[config.mk]
export PLATFORM = ihp-sg13g2
export DESIGN_NAME = counter_bank_par
export DESIGN_NICKNAME = d
export VERILOG_FILES = /design/src/rtl/counter_bank_par.sv
export SDC_FILE = /design/constraint.sdc
export NUM_CORES = 1
export LEC_CHECK = 0
export BUFFER_PORTS_ARGS = -buffer_cell sg13g2_buf_4
export CELL_PAD_IN_SITES_DETAIL_PLACEMENT = 0
export CELL_PAD_IN_SITES_GLOBAL_PLACEMENT = 1
export CORE_MARGIN = 20
export CORE_UTILIZATION = 45
export DETAILED_ROUTE_END_ITERATION = 10
export HOLD_SLACK_MARGIN = 0.03
export PLACE_DENSITY_LB_ADDON = 0.1
export SKIP_CTS_REPAIR_TIMING = 1
export SYNTH_ARGS = -nofsm -noshare
export SYNTH_HDL_FRONTEND = slang
export SYNTH_SLANG_ARGS = --single-unit
[constraint.sdc]
create_clock -name clock -period 3.1 [get_ports clock]
set_clock_uncertainty 0.1 [all_clocks]
set_input_delay 0.155 -clock clock [delete_from_list [all_inputs] [get_ports clock]]
set_output_delay 0.155 -clock clock [all_outputs]
set_load 0.005 [all_outputs]
[src/rtl/counter_bank_par.sv]
// Bank of independent up-counters with synchronised enables, registered terminal-count
// status, sticky hit flags and a masked OR-reduced terminal-count flag.
module counter_bank_par #(
    parameter int NUM_CH      = 32,
    parameter int CNT_W       = 16,
    parameter int SYNC_STAGES = 2,
    parameter int SATURATE    = 0
) (
    input  logic              clock,
    input  logic              reset_n,
    input  logic [NUM_CH-1:0] cen,
    input  logic [NUM_CH-1:0] mask,
    input  logic              sticky_clr,
    output logic [NUM_CH-1:0] term_vec,
    output logic [NUM_CH-1:0] sticky,
    output logic              cout
);

    logic [NUM_CH-1:0] tc;
    logic [NUM_CH-1:0] term_q;
    logic [NUM_CH-1:0] sticky_q;
    logic [NUM_CH-1:0] sticky_d;
    logic              cout_q;
    logic              cout_d;

    for (genvar gi = 0; gi < NUM_CH; gi++) begin : g_ch
        logic [SYNC_STAGES-1:0] sync_q;
        logic                   en;
        logic [CNT_W-1:0]       cnt_q;
        logic [CNT_W-1:0]       cnt_d;

        // cen is asynchronous; only the first synchroniser stage samples it.
        if (SYNC_STAGES == 1) begin : g_sync1
            always_ff @(posedge clock or negedge reset_n) begin
                if (!reset_n) begin
                    sync_q <= '0;
                end else begin
                    sync_q <= cen[gi];
                end
            end
        end else begin : g_syncn
            always_ff @(posedge clock or negedge reset_n) begin
                if (!reset_n) begin
                    sync_q <= '0;
                end else begin
                    sync_q <= {sync_q[SYNC_STAGES-2:0], cen[gi]};
                end
            end
        end

        assign en     = sync_q[SYNC_STAGES-1];
        assign tc[gi] = &cnt_q;

        always_comb begin
            cnt_d = cnt_q;
            if (!en) begin
                cnt_d = '0;
            end else if (!tc[gi]) begin
                cnt_d = cnt_q + CNT_W'(1);
            end else if (SATURATE == 0) begin
                cnt_d = '0;
            end
        end

        always_ff @(posedge clock or negedge reset_n) begin
            if (!reset_n) begin
                cnt_q <= '0;
            end else begin
                cnt_q <= cnt_d;
            end
        end
    end

    // A terminal-count hit sets the sticky flag even when a clear arrives in the same cycle.
    assign sticky_d = term_q | (sticky_q & ~{NUM_CH{sticky_clr}});
    assign cout_d   = |(term_q & ~mask);

    always_ff @(posedge clock or negedge reset_n) begin
        if (!reset_n) begin
            term_q   <= '0;
            sticky_q <= '0;
            cout_q   <= 1'b0;
        end else begin
            term_q   <= tc;
            sticky_q <= sticky_d;
            cout_q   <= cout_d;
        end
    end

    assign term_vec = term_q;
    assign sticky   = sticky_q;
    assign cout     = cout_q;

endmodule

==> impl_metrics.csv, run 1 <==
group,metric,value,unit
worst_setup_path,worstReg2RegStart,"term_vec[13]",
pwr,vdd_drop_max,5390,uV
worst_setup_path,crit_type,"flip-flop to flip-flop",
synth,synth_top_cell_by_area,"dfrbpq_1",
detailed_routing,post_drt_wl_per_cell,25.5,um
timing,setup_violations,0,
detailed_routing,ant_nets,0,
cts,clockBufferDepth,3,
global_route,grtUsagemetal2,0.162,
worst_setup_path,startpoint,"term_vec[13]",
place,pre_cts_ws,1.56,ns
detailed_routing,drt_pass1_iterations,4,
cts,cts_tree,"done",
timing,setup-tns-final,0,ns
global_route,gr-total-overflow,0,
cells_and_area,area_growth_syn_to_layout,11.7,%
worst_setup_path,cp_slowest_cell,"dlygate4sd3_1",
timing,finalCriticalPeriod,2.03,ns
worst_setup_path,r2r_end,"cout",
min_path,hold_path_class,"flip-flop to flip-flop",
synth,synth_compound_area_frac,0.0213,
synth,synth.area.top_cells,"dfrbpq_1 (57%), xnor2_1 (6.6%), and2_1 (4.6%)",
timing,maxSlewViolCount,0,
global_route,antenna_found_initial,0,
synth,yosys-top-cells-count,"dfrbpq_1 (641), and2_1 (279), xnor2_1 (249)",
cts,clkTransAtPathRegs,0.02,ns
timing,hold_ws,0.0846,ns
cts,numCtsBuffers,98,
synth,ys_ff_latch,641,
floorplan,tapCellCount,0,
min_path,hold_path_depth,0,
timing,rsz0062_at_grt,"false",
place,dp.cells,2934,
floorplan,row_count,91,
detailed_routing,drc_errors,0,
synth,synth_cells,2887,
detailed_routing,drt-total-wl,78.7,mm
detailed_routing,routed_via_density,6.10,
timing,hold_viol_final,0,
worst_setup_path,crit_path_end,"cout",
worst_setup_path,rr_worst_depth,6,
global_route,grt_pass1_wl,127,mm
synth,synthXorXnorAreaFrac,0.112,
cells_and_area,diodes,0,
place,globalplace.congestion,0.478,
synth,synthSimpleGateAreaFrac,0.229,
global_route,grt_pass1_vias,20000,
worst_setup_path,crit_required,3.22,ns
pwr,p_leak,4070,nW
cts,h-tree-depth,4,
global_route,grt_use_metal3,0.115,
cts,clock_latency,0.35,ns
cts,clockRootBuffer,"buf_16",
global_route,use_metal4,0,
synth,synthMuxAreaShare,0,
floorplan,dieArea,151000,um^2
worst_setup_path,critical-path-max-stage-delay,0.41,ns
timing,worstMarginPinSlew,0.459,ns
floorplan,core,120000,um^2
floorplan,start_util,0.457,
synth,syn_area_per_cell,19.0,um^2
outcome,status,"finished with violations",
worst_setup_path,arrival,2.15,ns
floorplan,ioPinCount,132,
cells_and_area,final_util,0.510,
timing,max_freq,493,MHz
global_route,globalRoute.busiestLayer,"Metal2",
timing,drv_fanout,1,
detailed_routing,vias,18800,
pwr,powerDensity,321,nW/um^2
synth,ys_warn_count,1,
synth,synth_most_common_cell,"dfrbpq_1",
floorplan,dieHeight,389,um
synth,synth_comb_area_leader,"simple AND/OR/NAND/NOR gates",
cells_and_area,stdcell_count,3085,
worst_setup_path,start_kind,"flip-flop",
timing,slew_headroom,0.817,
synth,synth_top_area_share,0.574,
cts,cts.sinks,641,
cells_and_area,layout-drive-gt1-share,0.100,
worst_setup_path,path_cells,"nand2b_1, nand4_1, nor4_1, dlygate4sd3_1, nand4_1, dlygate4sd3_1",
worst_setup_path,r2r_slack,1.07,ns
place,io_buffers,131,
timing,fin_crit_sh,0.654,
synth,yosys_most_used_dff,"dfrbpq_1",
timing,setup_ws,1.07,ns
outcome,violations,"fanout limit",
synth,synth_nets,2954,
worst_setup_path,cp_max_fo,3,
place,dp_hpwl,58.0,mm
floorplan,die-width,389,um
global_route,grt_start_max_net_pins,17,
worst_setup_path,critPathCaptureType,"flip-flop",
cells_and_area,layout.nets,3137,
detailed_routing,drt_iter0_markers,632,
synth,ys_types,26,
synth,netlist_area,54700,um^2
flow_run,drv_cap,0,
synth,yosysSeqAreaShare,0.574,
global_route,grt_usage,0.0682,
==> cell type report <==
class | count | area [um^2]
sequential | 641 | 31400
clock buffer | 114 | 5170
fill | 6449 | 58700
timing repair buffer | 383 | 4100
clock inverter | 1 | 5.44
inverter | 120 | 653
multi-input combinational | 1826 | 19800
==> stage by stage <==
| step | instance area [um^2] | power, W |
|---|---|---|
| after detailed placement | 55400 | 0.0119 |
| after CTS | 60600 | 0.0198 |
| final | 61200 | 0.0196 |
| after floorplan | 54700 | 0.0117 |
| after global routing | 61200 | 0.0201 |
| after global placement | 55400 | 0.0119 |
==> kinds of logic (layout without fill, tap and decap cells) <==
kind of cell | after synthesis | count (layout)
and+or+nand+nor | 1292 | 1292
DFF | 641 | 641
xor gates and xnor gates | 423 | 423
buffers and inverters | 420 | 618
AOI/OAI and AO/OA | 111 | 111
==> flip-flops by register name, summed over array words and instances (netlist names) <==
name,count
sticky,32
cout,1
g_ch.cnt_q,512
term_vec,32
g_ch.sync_q,64
==> how the worst min path moves through the flow <==
| stage | from | endpoint | slack, ns |
|---|---|---|---|
| after global placement | g_ch[19].sync_q[0] | g_ch[19].sync_q[1] | 0.08 |
| after global routing | g_ch[0].sync_q[0] | g_ch[0].sync_q[1] | 0.07 |
| after floorplan | g_ch[0].sync_q[0] | g_ch[0].sync_q[1] | 0.08 |
| final | g_ch[0].sync_q[0] | g_ch[0].sync_q[1] | 0.08 |
| after detailed placement | g_ch[20].sync_q[0] | g_ch[20].sync_q[1] | 0.08 |
| after CTS | cen[21] | g_ch[21].sync_q[0] | -0.29 |
==> cell usage in the layout, fill, tap and decap left out, drive strengths merged <==
| cell type | instances |
|---|---|
| dfrbpq | 641 |
| buf | 461 |
| and2 | 279 |
| xnor2 | 249 |
| nor2 | 200 |
| xor2 | 174 |
| nand2 | 167 |
| nand3 | 132 |
| nor4 | 129 |
| nand4 | 126 |
| inv | 121 |
| nor3 | 98 |
| nor2b | 48 |
| a21o | 44 |
| o21ai | 43 |
| dlygate4sd3 | 36 |
| and3 | 35 |
| nand3b | 25 |
| a21oi | 24 |
| nand2b | 24 |
| and4 | 23 |
| or3 | 6 |
==> power by group <==
group / internal, W / total [W] / switching (W)
sequential: 0.0113 / 0.0114 / 0.0000932
combinational: 0.000171 / 0.000378 / 0.000206
clock: 0.00533 / 0.00784 / 0.00251
total: 0.0168 / 0.0196 / 0.00281
==> routing by layer <==
layer | up-vias | routed length, um
Metal5 | - | 0
Metal4 | 0 | 328
Metal3 | 81 | 36500
Metal2 | 8409 | 41800
Metal1 | 10300 | -
==> worst max-delay path, delay by kind of cell, from the launching register on <==
| family | cells | cell delay (ns) |
|---|---|---|
| simple gates | 4 | 0.77 |
| buf+inv | 2 | 0.82 |
| flops | 1 | 0.23 |
(Power assumes the default switching activity.)
==> run 2: changes to the inputs <==
Settings changed: ABC_AREA set to 1, CORE_UTILIZATION 45 to 44.
Clock period 3.1 ns to 1.8 ns, I/O delays scaled along.
==> run 2 against run 1 <==
Against the previous run: the flow still finishes with violations (fanout limit); die area decreased by 8.2%; global-route usage decreased by 0.079 points; wire length decreased by 9.4%; sequential power increased by 72%; hold slack got worse by 0.026 ns; count of clock-buffer cells in the layout unchanged; fmax increased by 20%; sequential share of layout area increased by 2.9 points; synthesized cell count decreased by 5.0%; critical endpoint is now g_ch[4].cnt_q[15]; largest cell class unchanged.
==> impl_metrics.csv, run 2 <==
group,metric,value,unit
global_route,grt_usage,0.0674,
worst_setup_path,cp_num_buf_inv,1,
cells_and_area,layout.nets,3265,
cells_and_area,layout-drive-gt1-share,0.156,
worst_setup_path,r2r_slack,0.12,ns
timing,hold_viol_final,0,
cts,clock_latency,0.34,ns
min_path,hold_path_depth,3,
timing,drv_fanout,1,
worst_setup_path,worstReg2RegStart,"g_ch[4].cnt_q[0]",
cts,cts.sinks,641,
place,io_buffers,131,
timing,slew_headroom,0.828,
worst_setup_path,crit_type,"flip-flop to flip-flop",
global_route,gr-total-overflow,0,
synth,ys_ff_latch,641,
cells_and_area,top_regs,"g_ch.cnt_q: 512 flops, g_ch.sync_q: 64 flops",
pwr,vdd_drop_max,11400,uV
synth,synth.area.top_cells,"dfrbpq_1 (65%), nor2_1 (8.1%), nor3_1 (7.8%)",
synth,ys_types,18,
cells_and_area,largest_register_ffs,512,
synth,syn_area_per_cell,17.7,um^2
cells_and_area,layout_commonest_cell,"dfrbpq_1",
timing,finalCriticalPeriod,1.68,ns
timing,maxSlewViolCount,0,
cells_and_area,regMostFlops,"g_ch.cnt_q",
synth,synth_top_area_share,0.646,
place,dp_hpwl,52.9,mm
floorplan,dieHeight,372,um
place,globalplace.congestion,0.493,
synth,synth_cells,2742,
floorplan,die-width,372,um
min_path,hold_path_class,"input port to flip-flop",
outcome,status,"finished with violations",
cts,h-tree-depth,4,
global_route,grt_pass1_wl,116,mm
timing,setup_violations,0,
worst_setup_path,path_cells,"nand2_2, nor3_2, nand4_1, nor3_2, nand4_1, buf_2, nor3_2, nand3_1, nand2_2, nor2b_2",
floorplan,start_util,0.445,
cells_and_area,final_util,0.530,
detailed_routing,vias,18400,
worst_setup_path,critical-path-max-stage-delay,0.22,ns
min_path,hold-path-endpoint,"sticky[23]",
floorplan,dieArea,139000,um^2
cells_and_area,fin_area,57900,um^2
worst_setup_path,r2r_end,"g_ch[4].cnt_q[15]",
worst_setup_path,cp_max_fo,4,
worst_setup_path,path_common_cell,"nor3_2",
timing,fin_crit_sh,0.936,
synth,yosys_most_used_dff,"dfrbpq_1",
cts,clockRootBuffer,"buf_16",
synth,synth_most_common_cell,"dfrbpq_1",
pwr,p_leak,3600,nW
cells_and_area,stdcell_count,3213,
floorplan,tapCellCount,0,
cts,cts_tree,"done",
detailed_routing,drt_iter0_markers,625,
cells_and_area,final_cell_mix,"dfrbpq_1 (641), nor2_1 (544), inv_1 (502)",
timing,max_freq,594,MHz
floorplan,row_count,87,
synth,yosys-top-cells-count,"dfrbpq_1 (641), nor2_1 (544), inv_1 (501)",
place,placed_area,51700,um^2
cells_and_area,area_growth_syn_to_layout,19.0,%
detailed_routing,routed_via_density,5.73,
worst_setup_path,worst-path-stages,10,
timing,worstMarginPinSlew,0.431,ns
detailed_routing,top_layer_used,"Metal4",
timing,setup-tns-final,0,ns
pwr,finalPower,0.0337,W
worst_setup_path,arrival,1.81,ns
floorplan,core,109000,um^2
min_path,min_from,"sticky_clr",
synth,synth_top_cell_by_area,"dfrbpq_1",
cts,clkTransAtPathRegs,0.02,ns
synth,yosysSeqAreaShare,0.646,
worst_setup_path,crit_required,1.92,ns
timing,rsz0062_at_grt,"true",
cts,numCtsBuffers,98,
detailed_routing,route.metal4.wl,273,um
detailed_routing,drc_errors,0,
detailed_routing,post_drt_wl_per_cell,22.2,um
floorplan,ioPinCount,132,
worst_setup_path,rr_worst_depth,10,
worst_setup_path,start_kind,"flip-flop",
synth,netlist_area,48600,um^2
flow_run,drv_cap,0,
detailed_routing,wl_metal3,33.2,mm
detailed_routing,drt-total-wl,71.3,mm
worst_setup_path,cp_slowest_cell,"nand4_1",
cells_and_area,diodes,0,
cts,clockBufferDepth,3,
global_route,grt_pass1_vias,19200,
detailed_routing,metal2_length,37.8,mm
worst_setup_path,cpLargestDelayFamily,"simple AND/OR/NAND/NOR gates",
synth,synth_nets,2809,
outcome,violations,"fanout limit",
pwr,powerDensity,582,nW/um^2
global_route,grt_start_max_net_pins,17,
detailed_routing,drt_pass1_iterations,4,
global_route,antenna_found_initial,0,
place,dp.cells,3016,
synth,ys_warn_count,1,
detailed_routing,ant_nets,0,
worst_setup_path,critPathCaptureType,"flip-flop",
run 2: cell types whose count changed after synthesis, sizes merged, moves of 35 or more:
| cell | delta |
|---|---|
| nand4 | -58 |
| xor2 | -174 |
| xnor2 | -249 |
| nor3 | +414 |
| and2 | -279 |
| and3 | -35 |
| inv | +381 |
| nor2 | +344 |
| nor4 | -129 |
| nand3 | -100 |
| nand2 | +57 |
| buf | -265 |
run 2: cell families after synthesis:
group	after synthesis	synth area share
simple gates	1489	0.276
flops	641	0.646
buf+inv	536	0.0613
compound gates	76	0.0172
run 2: tightest hold or removal path: cells and delay by family:
kind,cells,cell delay [ns]
buf+inv,2,0.22
compound gates,1,0.15
run 2: report_power, final:
part / switching, W / total [W] / internal, W
Combinational: 0.000402 / 0.000656 / 0.000253
Clock: 0.00427 / 0.0135 / 0.00918
Sequential: 0.0000882 / 0.0196 / 0.0195
Total: 0.00476 / 0.0337 / 0.0289
run 2: layout make-up:
type,instances,area [um^2]
Fill cell,5762,51400
Sequential cell,641,31400
Multi-Input combinational cell,1565,14200
Clock buffer,114,5170
Timing Repair Buffer,391,4330
Inverter,501,2730
Clock inverter,1,5.44
run 2: how the worst max path moves through the flow:
stage,end,slack [ns],startpoint
final,g_ch[4].cnt_q[15],0.12,g_ch[4].cnt_q[0]
after CTS,g_ch[27].cnt_q[15],0.05,g_ch[27].cnt_q[0]
after detailed placement,g_ch[27].cnt_q[15],0.07,g_ch[27].cnt_q[0]
after global routing,g_ch[29].cnt_q[15],-0.07,g_ch[29].cnt_q[0]
after floorplan,g_ch[16].cnt_q[15],0.38,g_ch[16].cnt_q[0]
after global placement,term_vec[15],0.14,g_ch[15].cnt_q[0]
run 2: routing by layer:
layer | vias up | global-route usage
Metal1 | 10100 | -
Metal2 | 8192 | 0.156
Metal3 | 70 | 0.117
Metal4 | 0 | 0
Metal5 | - | 0
run 2: through the flow:
stage                     hold slack (ns)  worst slack [ns]
after global routing               0.0380           -0.0723
after floorplan                    0.0222             0.381
after global placement             0.0821             0.136
final                              0.0588             0.116
after detailed placement           0.0820            0.0709
after CTS                          -0.339            0.0530
==> run 3: changes to the inputs <==
Settings changed: CORE_MARGIN 20 to not set, GPL_TIMING_DRIVEN set to 0.
==> run 3 against run 2 <==
Against the previous run: the run still ends with fanout limit unresolved; sequential power is essentially flat; die area shrank 2.7%; count of clock-buffer cells in the layout is the same; critical path depth is the same; worst setup slack lost 0.037 ns; register-to-register slack lost 0.04 ns; largest cell class unchanged.
==> impl_metrics.csv, run 3 (synthesis results as in run 2) <==
group,metric,value,unit
place,dp_hpwl,57.2,mm
outcome,status,"finished with violations",
timing,hold_viol_final,0,
timing,setup_ws,0.0788,ns
global_route,grt_pass1_vias,19600,
cells_and_area,area_growth_syn_to_layout,20.4,%
cells_and_area,final_cell_mix,"dfrbpq_1 (634), nor2_1 (544), inv_1 (502)",
place,globalplace.congestion,0.516,
worst_setup_path,cp_slowest_cell,"nand4_1",
timing,rsz0062_at_grt,"true",
cts,clkTransAtPathRegs,0.02,ns
detailed_routing,metal2_length,42.5,mm
timing,setup_violations,0,
cells_and_area,final_util,0.536,
worst_setup_path,arrival,1.85,ns
worst_setup_path,r2r_slack,0.08,ns
timing,fin_crit_sh,0.956,
cts,clockBufferDepth,3,
cts,clockRootBuffer,"buf_16",
timing,maxSlewViolCount,0,
detailed_routing,routed_via_density,5.73,
timing,hold_ws,0.0900,ns
pwr,powerDensity,576,nW/um^2
pwr,p_leak,3560,nW
place,pre_cts_ws,-0.0881,ns
flow_run,drv_cap,0,
floorplan,die-width,367,um
cts,h-tree-depth,4,
global_route,grt_pass1_wl,123,mm
detailed_routing,drt_pass1_iterations,4,
place,dp.cells,3022,
min_path,hold_path_class,"flip-flop to flip-flop",
worst_setup_path,critical-path-max-stage-delay,0.22,ns
worst_setup_path,cp_max_fo,4,
timing,max_freq,581,MHz
place,placed_area,51600,um^2
cells_and_area,fin_area,58500,um^2
detailed_routing,vias,19000,
detailed_routing,wl_metal3,34.5,mm
timing,drv_fanout,1,
cts,clock_latency,0.34,ns
worst_setup_path,path_common_cell,"nor3_2",
floorplan,tapCellCount,0,
timing,slew_headroom,0.761,
global_route,grt_usage,0.0733,
floorplan,ioPinCount,132,
floorplan,start_util,0.445,
cells_and_area,layout-drive-gt1-share,0.152,
pwr,vdd_drop_max,6440,uV
detailed_routing,drt_iter0_markers,737,
detailed_routing,post_drt_wl_per_cell,23.4,um
cells_and_area,layout_commonest_cell,"dfrbpq_1",
cells_and_area,fillerInstances,5793,
detailed_routing,drc_errors,0,
cells_and_area,regMostFlops,"g_ch.cnt_q",
worst_setup_path,path_cells,"nand2_2, nor3_2, nand4_1, nor3_2, nand4_1, nor3_2, nand3_1, buf_1, nand2_2, nor2b_2",
cells_and_area,diodes,0,
worst_setup_path,crit_type,"flip-flop to flip-flop",
timing,finalCriticalPeriod,1.72,ns
global_route,grt_start_max_net_pins,17,
detailed_routing,drt-total-wl,77.5,mm
cts,numCtsBuffers,98,
cells_and_area,top_regs,"g_ch.cnt_q: 512 flops, g_ch.sync_q: 64 flops",
outcome,violations,"fanout limit",
global_route,antenna_found_initial,1,
worst_setup_path,critPathCaptureType,"flip-flop",
timing,worstMarginPinSlew,0.598,ns
cts,cts_tree,"done",
detailed_routing,ant_nets,0,
place,io_buffers,131,
cells_and_area,stdcell_count,3313,
global_route,gr-total-overflow,0,
floorplan,dieHeight,367,um
floorplan,core,109000,um^2
detailed_routing,route.metal4.wl,487,um
cells_and_area,largest_register_ffs,512,
detailed_routing,top_layer_used,"Metal4",
cts,cts.sinks,641,
worst_setup_path,crit_required,1.93,ns
cells_and_area,layout.nets,3365,
worst_setup_path,start_kind,"flip-flop",
floorplan,row_count,87,
floorplan,dieArea,135000,um^2
[run 3: changes by cell type in the layout (fill, tap and decap cells not counted)]
cell | before | now
dfrbpq_2 | 0 | 7
buf_4 | 134 | 131
buf_1 | 184 | 287
buf_2 | 24 | 27
dlygate4sd3_1 | 44 | 46
buf_8 | 5 | 0
dfrbpq_1 | 641 | 634
[run 3: metal layers]
layer | global-route usage | up-vias
Metal1 | - | 10300
Metal4 | 0 | 0
Metal2 | 0.177 | 8511
Metal3 | 0.121 | 110
Metal5 | 0 | -
[run 3: worst paths after layout]
check / start / to / cells after the start
max: g_ch[29].cnt_q[0] / g_ch[29].cnt_q[15] / 10
min: g_ch[13].sync_q[0] / g_ch[13].sync_q[1] / 0
max reg2reg: g_ch[29].cnt_q[0] / g_ch[29].cnt_q[15] / 10
min reg2reg: g_ch[13].sync_q[0] / g_ch[13].sync_q[1] / 0
max in group asynchronous: reset_n / g_ch[5].cnt_q[7] / 6
min in group asynchronous: reset_n / g_ch[8].cnt_q[6] / 4
[run 3: layout make-up]
class	count	area (um^2)	share of cell area
Clock buffer	114	5170	0.0883
Buffer	35	254	0.00434
Sequential cell	641	31400	0.537
Timing Repair Buffer	456	4730	0.0807
Multi-Input combinational cell	1565	14200	0.243
Clock inverter	1	5.44	0.0000930
Inverter	501	2730	0.0466
[run 3: through the flow]
step                      power [W]  TNS (ns)
after detailed placement     0.0203    -0.715
after global placement       0.0205  -1619.68
after CTS                    0.0339         0
final                        0.0337         0
after floorplan              0.0199         0
after global routing         0.0345    -0.487
[run 3: critical path: cells and delay by family (launching register included)]
| family | cells | cell delay, ns |
|---|---|---|
| flip-flops | 1 | 0.20 |
| AND/OR/NAND/NOR | 9 | 1.21 |
| buffers and inverters | 1 | 0.10 |
[run 3: power by group]
group | total [W] | internal, W | switching, W
clock network | 0.0135 | 0.00918 | 0.00431
logic | 0.000676 | 0.000251 | 0.000425
registers | 0.0196 | 0.0195 | 0.0000901
